===== config.mk =====
export PLATFORM = asap7
export DESIGN_NAME = instr_sequencer
export DESIGN_NICKNAME = d
export VERILOG_FILES = /design/src/rtl/paper_pkg.sv /design/src/rtl/pc_counter.sv /design/src/rtl/instr_sequencer.sv
export SDC_FILE = /design/constraint.sdc
export NUM_CORES = 1
export LEC_CHECK = 0
export ABC_AREA = 1
export BUFFER_PORTS_ARGS = -buffer_cell BUFx2_ASAP7_75t_R
export CAP_MARGIN = 20
export CORE_ASPECT_RATIO = 0.7
export CORE_UTILIZATION = 59
export CORNER = BC
export DETAILED_ROUTE_END_ITERATION = 10
export PLACE_DENSITY = 0.85
export RECOVER_POWER = 100
export SLEW_MARGIN = 30
export SYNTH_ARGS = -nofsm -noshare
export SYNTH_HDL_FRONTEND = slang
export SYNTH_SLANG_ARGS = --single-unit
export TNS_END_PERCENT = 30

===== constraint.sdc =====
# times in ps, capacitances in fF
create_clock -name clk -period 260 [get_ports clk]
set_clock_uncertainty 5 [all_clocks]
set_input_delay 26 -clock clk [delete_from_list [all_inputs] [get_ports clk]]
set_output_delay 26 -clock clk [all_outputs]
set_load 1 [all_outputs]

===== src/rtl/paper_pkg.sv =====
`default_nettype none
// ============================================================================
// Module   : paper_pkg
// Purpose  : Shared opcode constants, FSM state encoding and a small opcode
//            helper for the instruction sequencer.
// Revision : 1.0 - initial release
// ============================================================================
package paper_pkg;

   // Opcodes carried in prog_data[PC_W+1:PC_W]
   localparam logic [1:0] OP_INC = 2'b00;
   localparam logic [1:0] OP_DEC = 2'b01;
   localparam logic [1:0] OP_JNO = 2'b10;
   localparam logic [1:0] OP_STP = 2'b11;

   // Sequencer state encoding
   localparam int         STATE_W  = 3;
   localparam logic [2:0] ST_IDLE  = 3'd0;
   localparam logic [2:0] ST_FETCH = 3'd1;
   localparam logic [2:0] ST_ISSUE = 3'd2;
   localparam logic [2:0] ST_WAIT  = 3'd3;
   localparam logic [2:0] ST_HALT  = 3'd4;

   // INC and DEC are the only opcodes handed to an execution unit
   function automatic logic is_exec_op(input logic [1:0] op);
      return (op == OP_INC) || (op == OP_DEC);
   endfunction

endpackage
`default_nettype wire


===== src/rtl/pc_counter.sv =====
`default_nettype none
// ============================================================================
// Module   : pc_counter
// Purpose  : Program counter with synchronous reset, load, increment and
//            hold. Load has priority over increment; increment wraps
//            modulo 2^PC_W.
// Revision : 1.0 - initial release
// ============================================================================
module pc_counter #(
   parameter int PC_W = 4
) (
   input  logic            clk,
   input  logic            rst,
   input  logic            load,
   input  logic            inc,
   input  logic [PC_W-1:0] load_val,
   output logic [PC_W-1:0] pc
);

   // PC register: reset, then load, then increment, otherwise hold
   always_ff @(posedge clk) begin
      if (rst)
         pc <= '0;
      else if (load)
         pc <= load_val;
      else if (inc)
         pc <= pc + PC_W'(1);
   end

endmodule
`default_nettype wire


===== src/rtl/instr_sequencer.sv =====
`default_nettype none
// ============================================================================
// Module   : instr_sequencer
// Purpose  : Fetches 2-bit opcodes from a combinational ROM, issues INC/DEC
//            to an execution unit and waits for completion, evaluates JNO
//            against the captured status flag, and halts on STP.
// Options  : SEQ_TIMEOUT_EN - adds a WAIT watchdog; TIMEOUT consecutive WAIT
//            cycles without mn raise err and force HALT.
// Revision : 1.0 - initial release
// ============================================================================
module instr_sequencer
   import paper_pkg::*;
#(
   parameter int PC_W    = 4,
   parameter int TIMEOUT = 8
) (
   input  logic            clk,
   input  logic            rst,
   input  logic            start,
   output logic [PC_W-1:0] prog_addr,
   input  logic [PC_W+1:0] prog_data,
   output logic [1:0]      instruct,
   output logic            pulser,
   input  logic            mn,
   input  logic            sta,
   output logic            busy,
   output logic            halted,
   output logic            err
);

   logic [STATE_W-1:0] state;
   logic [STATE_W-1:0] state_nxt;
   logic [1:0]         ir_op;
   logic [PC_W-1:0]    ir_tgt;
   logic               status_flag;
   logic               start_ok;
   logic               timeout_hit;
   logic               pc_load;
   logic               pc_inc;
   logic [PC_W-1:0]    pc_load_val;

   if (TIMEOUT < 1) begin : g_timeout_check
      $error("instr_sequencer: TIMEOUT must be at least 1");
   end

   // start is honoured only from the two resting states
   assign start_ok = start && ((state == ST_IDLE) || (state == ST_HALT));

`ifdef SEQ_TIMEOUT_EN
   localparam int CNT_W = $clog2(TIMEOUT + 1);
   logic [CNT_W-1:0] wait_cnt;

   // Count consecutive WAIT cycles without completion; cleared on leaving WAIT
   always_ff @(posedge clk) begin
      if (rst || (state != ST_WAIT) || mn)
         wait_cnt <= '0;
      else
         wait_cnt <= wait_cnt + CNT_W'(1);
   end

   // mn on the final allowed cycle wins over the watchdog
   assign timeout_hit = (state == ST_WAIT) && !mn && (wait_cnt == CNT_W'(TIMEOUT - 1));

   // Sticky watchdog error, cleared by reset or an accepted start
   always_ff @(posedge clk) begin
      if (rst)
         err <= 1'b0;
      else if (start_ok)
         err <= 1'b0;
      else if (timeout_hit)
         err <= 1'b1;
   end
`else
   assign timeout_hit = 1'b0;
   assign err         = 1'b0;
`endif

   // State register
   always_ff @(posedge clk) begin
      if (rst)
         state <= ST_IDLE;
      else
         state <= state_nxt;
   end

   // Next-state decode
   always_comb begin
      state_nxt = state;
      case (state)
         ST_IDLE, ST_HALT: if (start) state_nxt = ST_FETCH;
         ST_FETCH:         state_nxt = ST_ISSUE;
         ST_ISSUE: begin
            if (is_exec_op(ir_op))
               state_nxt = ST_WAIT;
            else if (ir_op == OP_JNO)
               state_nxt = ST_FETCH;
            else
               state_nxt = ST_HALT;
         end
         ST_WAIT: begin
            if (mn)
               state_nxt = ST_FETCH;
            else if (timeout_hit)
               state_nxt = ST_HALT;
         end
         default:          state_nxt = ST_IDLE;
      endcase
   end

   // Output and PC-control decode
   always_comb begin
      busy        = (state == ST_FETCH) || (state == ST_ISSUE) || (state == ST_WAIT);
      halted      = (state == ST_HALT);
      instruct    = ((state == ST_ISSUE) || (state == ST_WAIT)) ? ir_op : OP_INC;
      pulser      = (state == ST_ISSUE) && is_exec_op(ir_op);
      pc_load     = 1'b0;
      pc_inc      = 1'b0;
      pc_load_val = '0;
      case (state)
         ST_IDLE, ST_HALT: pc_load = start;
         ST_ISSUE: begin
            if (ir_op == OP_JNO) begin
               pc_load     = !status_flag;
               pc_inc      = status_flag;
               pc_load_val = ir_tgt;
            end
         end
         ST_WAIT:          pc_inc = mn;
         default:          ;
      endcase
   end

   // Instruction register and status flag
   always_ff @(posedge clk) begin
      if (rst) begin
         ir_op       <= OP_INC;
         ir_tgt      <= '0;
         status_flag <= 1'b0;
      end else begin
         if (start_ok)
            status_flag <= 1'b0;
         else if ((state == ST_WAIT) && mn)
            status_flag <= sta;
         if (state == ST_FETCH)
            {ir_op, ir_tgt} <= prog_data;
      end
   end

   pc_counter #(
      .PC_W     (PC_W)
   ) u_pc (
      .clk      (clk),
      .rst      (rst),
      .load     (pc_load),
      .inc      (pc_inc),
      .load_val (pc_load_val),
      .pc       (prog_addr)
   );

endmodule
`default_nettype wire


==> out/qor.yml, run 1 <==
fp.dieW_microns: 7.76
dp_worst_setup_slack_ps: 62.8
syn_area_sq_um: 13.7
p_sw_uw: 81.7
hold_viol: 0
ys_warn_count: 1
p_int_uw: 149
wl_m2_microns: 95
core_sq_um: 21.6
start_util: 0.633
multiInputGateArea_sq_um: 8.00
drv_slew: 0
routed_wl_microns: 252
crit_path_end_kind: "output port"
drt_pass1_iterations: 2
yosys.area.top_type_share: 0.298
clock_path_buffers: 2
cts_sinks: 14
path_clk_slew_ps: 19
p_clk_frac: 0.227
via_per_inst: 6.18
power_frac_seq: 0.442
dp_hpwl_microns: 198
die_h_microns: 6.03
num_antenna_cells: 0
postSynthAreaPerCell_sq_um: 0.119
vdd_ir_drop_max_uv: 8330
worstPathRequired_ps: 229
synth_seq_cells: 14
die-area_sq_um: 46.8
finalWorstSetupSlack_ps: 49.7
cts_root_buf: "BUFx2"
slew_headroom: 0.806
yosysSeqAreaShare: 0.298
grt_pass1_wl_microns: 420
ioPinCount: 21
cts_inserted_buffers: 3
drv_cap: 0
critPathMaxFanout: 8
wl_m3_microns: 115
startpoint_type: "flip-flop"
leakagePower_uw: 0.00944
rsz0062_at_grt: "no"
final_nets: 148
htree_levels: 1
drc_errors: 0
hold_class: "input port to flip-flop"
rows: 14
setup_violations: 0
min_period_ps: 210
area.growth.synth_to_final_pct: 14.1
gp_congestion: 0.476
fin_tns_setup_ps: 0
postCtsSetupRepairBufs: 0
synth_fp_nets: 126
drive_gt1_frac: 0.324
synth_area_leaders: "DFFHQNx1, NOR2x1, NAND2x1"
p_comb_frac: 0.332
ant_nets: 0
grt_pass1_vias: 957
synthArstFlopShare: 0
fillerInstances: 120
crit_arrival_ps: 179
post_drt_wl_per_cell_microns: 1.54
cts_tree: "done"
vias: 1014
power_uw: 231
register_area_sq_um: 4.08
status: "finished, final reports clean"
clock_latency_ps: 32
cts_resized: 0
power_density_nw_per_um2: 14800
yosysMostFrequentCell: "NOR2x1"
crit_type: "flip-flop to output port"
fin_crit_sh: 0.809
dr.first_iter.drc_count: 12
overflow: 0
yosysUniqueCellTypes: 26
swShare: 0.354
synthCells: 115
cts-hold-fix-buffers: 1
grtUsageTotal: 0.0733
synth.cells.most_frequent: "NOR2x1, INVx1, DFFHQNx1"
synth_flop_cell: "DFFHQNx1"
grt_max_degree: 11
yosys.area.top_type: "DFFHQNx1"
portBuffers: 19
route.m4.wl_microns: 31
worst_slew_pin_slew_ps: 62.1
fmax_ghz: 4.75
placed cells by master, fill, tap and decap left out:
master	count
OR4x1	7
INVx1	18
AND2x2	1
INVx4	1
OAI21x1	6
AOI21x1	5
AND3x1	3
OAI22x1	1
NAND3x1	2
BUFx4f	1
OA211x2	6
OA21x2	7
NOR2x2	2
NAND2x1	12
NOR2x1	21
TIELOx1	1
XNOR2x2	1
AO21x2	1
DFFHQNx1	14
AO21x1	2
XOR2x2	1
BUFx2	23
per-layer routing:
metal | track usage | share of wire | vias to the layer above
M3 | 0.144 | 0.46 | 72
M5 | 0.0164 | 0.036 | 0
M1 | - | - | 416
M2 | 0.158 | 0.38 | 513
M4 | 0.0396 | 0.12 | 13
M6 | 0 | 0 | 0
M7 | 0 | 0 | -
worst paths after layout:
| path | from | endpoint | slack, ps | cells after the start |
|---|---|---|---|---|
| max reg2reg | state[0] | u_pc.pc[3] | 51 | 7 |
| min | sta | status_flag | 3 | 2 |
| min reg2reg | ir_tgt[2] | u_pc.pc[2] | 47 | 3 |
| max | state[1] | pulser | 50 | 4 |
per-stage QoR:
| step | hold slack (ps) | instances | util | area, sq um |
|---|---|---|---|---|
| floorplan | 15.7 | 115 | - | 13.7 |
| global placement | 34.7 | 159 | 0.718 | 15.5 |
| detailed placement | 35.0 | 159 | 0.718 | 15.5 |
| CTS | 2.25 | 164 | 0.737 | 15.9 |
| global route | 1.07 | 164 | 0.722 | 15.6 |
| finish | 2.70 | 164 | 0.722 | 15.6 |
power groups by stage:
stage / registers, uW / logic [uW] / clock network [uW]
2_1_floorplan: 103 / 69.2 / 0
3_3_place_gp: 106 / 76.6 / 0
3_5_place_dp: 106 / 77.6 / 0
4_1_cts: 103 / 78.4 / 53.3
5_1_grt: 102 / 79.6 / 56.2
6_report: 102 / 76.4 / 52.3
critical path, stage by stage, from the launching register on:
cell and delay [ps]:
DFFHQNx1 54, INVx1 30, NAND3x1 35, NOR2x1 12, BUFx2 16
registers in the layout, summed over array words and instances (netlist names):
register     cells
status_flag      1
ir_tgt           4
state            3
ir_op            2
u_pc.pc          4
final cells by class:
cell class | instances | share of cell area
clock buffer | 4 | 0.0215
sequential | 14 | 0.261
tie | 1 | 0.00280
multi-input combinational | 78 | 0.513
timing repair buffer | 20 | 0.0934
tap | 28 | 0.0523
inverter | 19 | 0.0560
cells by family (layout without fill, tap and decap cells):
group,Yosys count,in the layout,synth area share
compound gates,28,28,0.228
xor+xnor,2,2,0.0234
buf+inv,22,43,0.0948
flops,14,14,0.298
other cells,1,1,0.00319
simple gates,48,48,0.353
Power figures use the tool's default switching activity.
==> inputs of run 2 (changes only) <==
--- a/config.mk
+++ b/config.mk
@@ -9,10 +9,10 @@
 export BUFFER_PORTS_ARGS = -buffer_cell BUFx2_ASAP7_75t_R
 export CAP_MARGIN = 20
 export CORE_ASPECT_RATIO = 0.7
-export CORE_UTILIZATION = 59
+export CORE_UTILIZATION = 49
 export CORNER = BC
 export DETAILED_ROUTE_END_ITERATION = 10
-export PLACE_DENSITY = 0.85
+export PLACE_DENSITY = 0.76
 export RECOVER_POWER = 100
 export SLEW_MARGIN = 30
 export SYNTH_ARGS = -nofsm -noshare
==> constraint.sdc (replaced) <==
# times in ps, capacitances in fF
create_clock -name clk -period 180 [get_ports clk]
set_clock_uncertainty 5 [all_clocks]
set_input_delay 18 -clock clk [delete_from_list [all_inputs] [get_ports clk]]
set_output_delay 18 -clock clk [all_outputs]
set_load 1 [all_outputs]
==> run 2 against run 1 <==
  * Sequential power grew 42%
  * Total power grew 54%
  * Clock power grew 45%
  * First-iteration DRC count shrank 42%
  * Hold slack lost 1.0 ps
  * Combinational power grew 77%
  * Die area grew 14%
  * Final area grew 10%
  * Worst setup slack lost 45 ps
  * Global-route usage shrank 1.1 points
  * Flip-flop and latch count is the same
  * Critical path type unchanged
  * Highest routed layer unchanged
==> out/qor.yml, run 2 (same netlist as run 1, synthesis figures left out) <==
finalInstanceArea_sq_um: 17.2
critPathMaxStageDelay_ps: 43
r2r_cells: 6
r2r_end: "u_pc.pc[0]"
dr.first_iter.drc_count: 7
vdd_ir_drop_max_uv: 4120
worstPathRequired_ps: 157
path_cells: "BUFx3 > NAND2x2 > BUFx6f > AND2x2 > BUFx2"
ant_nets: 0
holdWs_ps: 1.70
cp.buffers_inverters: 3
leakagePower_uw: 0.0111
drc_errors: 0
dp_hpwl_microns: 205
mostFrequentLayoutCell: "BUFx2"
crit_path_end_kind: "output port"
fin_tns_setup_ps: 0
r2r-start: "state[1]"
ioPinCount: 21
clock_path_buffers: 2
cp_top_family: "buffers and inverters"
slew_headroom: 0.842
num_antenna_cells: 0
critPathMaxFanout: 3
portBuffers: 19
cts_sinks: 14
post_drt_wl_per_cell_microns: 1.36
cts_root_buf: "BUFx2"
finalWorstSetupSlack_ps: 5.13
fillerInstances: 148
start_util: 0.506
vias: 1037
power_density_nw_per_um2: 20700
core_sq_um: 27.1
reg2reg_slack_ps: 6
hold_class: "input port to flip-flop"
fp.dieW_microns: 8.32
cts_inserted_buffers: 3
fin_crit_sh: 0.972
crit_path_start: "state[0]"
status: "finished, final reports clean"
crit_arrival_ps: 152
startpoint_type: "flip-flop"
overflow: 0
worstSetupEndpoint: "busy"
area.growth.synth_to_final_pct: 25.4
grt_max_degree: 11
fmax_ghz: 5.72
rsz0062_at_grt: "no"
worst_slew_pin_slew_ps: 50.4
placed_cells: 171
setup_violations: 0
layout_common_cells: "BUFx2, NOR2x1, INVx1, DFFHQNx1, NAND2x1"
reg_top3: "ir_tgt (4), u_pc.pc (4), state (3)"
final_cells: 180
drv_cap: 0
crit_type: "flip-flop to output port"
die_h_microns: 6.42
drt_pass1_iterations: 4
worst_path_max_delay_cell: "DFFHQNx1"
grtUsageTotal: 0.0618
clock_latency_ps: 32
dp_worst_setup_slack_ps: 8.50
die-area_sq_um: 53.4
drv_slew: 0
gp_congestion: 0.464
placedInstanceArea_sq_um: 16.3
cts_tree: "done"
routed_wl_microns: 244
via_per_inst: 5.76
drive_gt1_frac: 0.432
rows: 16
min_period_ps: 175
grt_pass1_vias: 1034
grt_pass1_wl_microns: 417
register_area_sq_um: 4.10
path_clk_slew_ps: 20
htree_levels: 1
hold_viol: 0
multiInputGateArea_sq_um: 8.33
final_nets: 160
worst-path-stages: 5
[run 2: changes by cell type in the layout (fill, tap and decap cells not counted), moves of 2 or more]
cell and delta:
BUFx3 +7, BUFx2 +4, INVx1 -2, INVx3 +2
NAND2x1 -2, NAND2x2 +2
[run 2: how the worst min path moves through the flow]
stage               start          to  slack (ps)  depth (start not counted)
floorplan             rst  u_pc.pc[1]           8                          1
global placement      rst  u_pc.pc[1]          27                          2
detailed placement    rst  u_pc.pc[1]          26                          2
CTS                   rst  u_pc.pc[1]           1                          3
global route          rst  u_pc.pc[1]         0.9                          3
finish                rst  u_pc.pc[1]           2                          3
[run 2: through the flow]
stage | utilization | power [uW]
after floorplan | - | 248
after global placement | 0.604 | 277
after detailed placement | 0.604 | 278
after CTS | 0.622 | 352
after global routing | 0.635 | 367
final | 0.635 | 356
[run 2: cell type report]
type	count	area share
well taps	32	0.0543
tie cells	1	0.00255
inverters	19	0.0543
flip-flops and latches	14	0.239
repair buffers	32	0.146
clock buffers	4	0.0195
multi-input cells	78	0.485
[run 2: worst reg2reg max path, stage delays in order (launching register included)]
cell and delay [ps]:
DFFHQNx2 55, BUFx2 21, NOR2x1 12, AND3x2 29
NOR2x2 16, AO21x2 23, NOR2x2 7
[run 2: where the power goes]
part / leakage (uW) / switching, uW / total, uW / internal [uW]
sequential: 0.00233 / 10.1 / 145 / 135
clock: 0.000217 / 40.2 / 76.0 / 35.8
combinational: 0.00852 / 74.9 / 135 / 60.1
[run 2: repair_timing]
| item | 4_1_cts | 5_1_grt |
|---|---|---|
| setup buffers | 0 | 3 |
| gates resized for setup | 1 | 2 |
| setup endpoints to repair | 2 | 3 |
| endpoints found under the hold margin | 3 | 0 |
| hold buffers | 2 | 0 |
| pin swaps | 0 | 0 |
[run 2: metal layers]
layer	vias up	routed length, microns	GRT usage	share of wire
M1	439	-	-	-
M2	533	101	0.135	0.41
M3	47	114	0.118	0.47
M4	18	17	0.0267	0.070
M5	0	11	0.0232	0.045
M6	0	0	0	0
M7	-	0	0	0
==> inputs of run 3 (changes only) <==
--- a/config.mk
+++ b/config.mk
@@ -12,7 +12,7 @@
 export CORE_UTILIZATION = 49
 export CORNER = BC
 export DETAILED_ROUTE_END_ITERATION = 10
-export PLACE_DENSITY = 0.76
+export PLACE_DENSITY = 0.81
 export RECOVER_POWER = 100
 export SLEW_MARGIN = 30
 export SYNTH_ARGS = -nofsm -noshare
==> run 3 against run 2 <==
  * Worst setup slack got worse by 1.4 ps
  * Critical path depth fell by 1
  * Final area fell by 1.2%
  * Register-to-register slack barely moved
  * Final cell count fell by 1.1%
  * Combinational power decreased by 4%
  * Sequential power hardly changed
  * Global-route usage increased by 0.066 points
  * Largest power group unchanged
==> out/qor.yml, run 3 (same netlist as run 1, synthesis figures left out) <==
dp_worst_setup_slack_ps: 6.81
p_clk_frac: 0.222
finalWorstSetupSlack_ps: 3.73
fp.dieW_microns: 8.32
die-area_sq_um: 53.4
drc_errors: 0
grt_pass1_vias: 964
worstPathRequired_ps: 157
drt_pass1_iterations: 3
crit_arrival_ps: 153
min_period_ps: 176
power_uw: 352
p_sw_uw: 126
cts_sinks: 14
cp_top_family: "flip-flops"
final_nets: 158
critPathMaxStageDelay_ps: 61
slew_headroom: 0.812
area.growth.synth_to_final_pct: 24.0
path_cells: "NAND2x2 > BUFx3 > NOR2x1 > BUFx2"
cts_root_buf: "BUFx2"
dr.first_iter.drc_count: 16
num_antenna_cells: 0
die_h_microns: 6.42
vias: 1031
critPathMaxFanout: 5
startpoint_type: "flip-flop"
ant_nets: 0
cts_tree: "done"
fin_crit_sh: 0.979
p_int_uw: 226
worst_path_max_delay_cell: "DFFHQNx1"
grtUsageTotal: 0.0625
hold_class: "input port to flip-flop"
mostFrequentLayoutCell: "BUFx2"
cp.buffers_inverters: 2
layout_common_cells: "BUFx2, NOR2x1, INVx1, DFFHQNx1, NAND2x1"
rows: 16
path_clk_slew_ps: 21
cts_inserted_buffers: 3
grt_pass1_wl_microns: 413
setup_violations: 0
clock_path_buffers: 2
dp_hpwl_microns: 201
post_drt_wl_per_cell_microns: 1.37
vdd_ir_drop_max_uv: 3880
clock_latency_ps: 32
overflow: 0
hold_viol: 0
swShare: 0.357
routed_wl_microns: 243
p_comb_frac: 0.366
power_frac_seq: 0.412
gp_congestion: 0.497
rsz0062_at_grt: "yes"
start_util: 0.506
portBuffers: 19
grt_max_degree: 11
fmax_ghz: 5.67
core_sq_um: 27.1
drv_slew: 0
worst_slew_pin_slew_ps: 60.1
htree_levels: 1
drv_cap: 0
power_density_nw_per_um2: 20800
crit_type: "flip-flop to output port"
drive_gt1_frac: 0.425
ioPinCount: 21
fillerInstances: 133
via_per_inst: 5.79
reg_top3: "ir_tgt (4), u_pc.pc (4), state (3)"
crit_path_end_kind: "output port"
status: "finished, final reports clean"
leakagePower_uw: 0.0108
reg2reg_slack_ps: 5
==> run 3: worst paths after layout <==
kind,end,from,cells past startpoint
worst max-delay path,instruct[1],state[2],4
worst min-delay path,u_pc.pc[1],rst,3
worst max register to register,u_pc.pc[3],state[0],8
worst min register to register,u_pc.pc[2],ir_tgt[2],3
==> run 3: tightest hold or removal path: cells and delay by family <==
| kind | cells | cell delay (ps) |
|---|---|---|
| buffers and inverters | 2 | 27 |
| AO/OA/AOI/OAI | 1 | 7 |
==> run 3: per-layer routing <==
| layer | vias to the layer above | wire (microns) | GRT usage |
|---|---|---|---|
| M1 | 435 | - | - |
| M5 | 0 | 12 | 0.0265 |
| M6 | 0 | 0 | 0 |
| M4 | 18 | 22 | 0.0267 |
| M2 | 529 | 99 | 0.137 |
| M3 | 49 | 108 | 0.117 |
| M7 | - | 0 | 0 |
==> run 3: layout make-up <==
| cell class | count | area [sq um] | area share |
|---|---|---|---|
| timing repair buffer | 30 | 2.30 | 0.136 |
| multi-input combinational | 78 | 8.33 | 0.491 |
| tap | 32 | 0.933 | 0.0550 |
| tie | 1 | 0.0437 | 0.00258 |
| inverter | 19 | 0.933 | 0.0550 |
| sequential | 14 | 4.10 | 0.241 |
| clock buffer | 4 | 0.335 | 0.0198 |
==> run 3: repair_timing <==
| action | 4_1_cts | 5_1_grt |
|---|---|---|
| setup buffers | 0 | 1 |
| hold endpoints to repair | 3 | 0 |
| endpoints found under the setup margin | 2 | 3 |
| gates resized for setup | 1 | 2 |
| hold buffers | 2 | 0 |
==> run 3: metrics by stage <==
step                setup TNS, ps  area [sq um]  hold WS, ps  instances   util
global placement                0          16.4         26.7        172  0.607
floorplan                       0          13.7         7.73        115      -
global route               -0.616          17.0        0.679        178  0.627
CTS                             0          16.9        0.698        178  0.626
finish                          0          17.0         1.31        178  0.627
detailed placement              0          16.4         26.8        172  0.607
==> run 3: power by group through the flow <==
| stage | Combinational [uW] | Sequential [uW] | Clock (uW) |
|---|---|---|---|
| final | 129 | 145 | 78.2 |
| after CTS | 130 | 145 | 79.0 |
| after floorplan | 100 | 148 | 0 |
| after detailed placement | 128 | 150 | 0 |
| after global placement | 127 | 149 | 0 |
| after global routing | 135 | 146 | 82.1 |
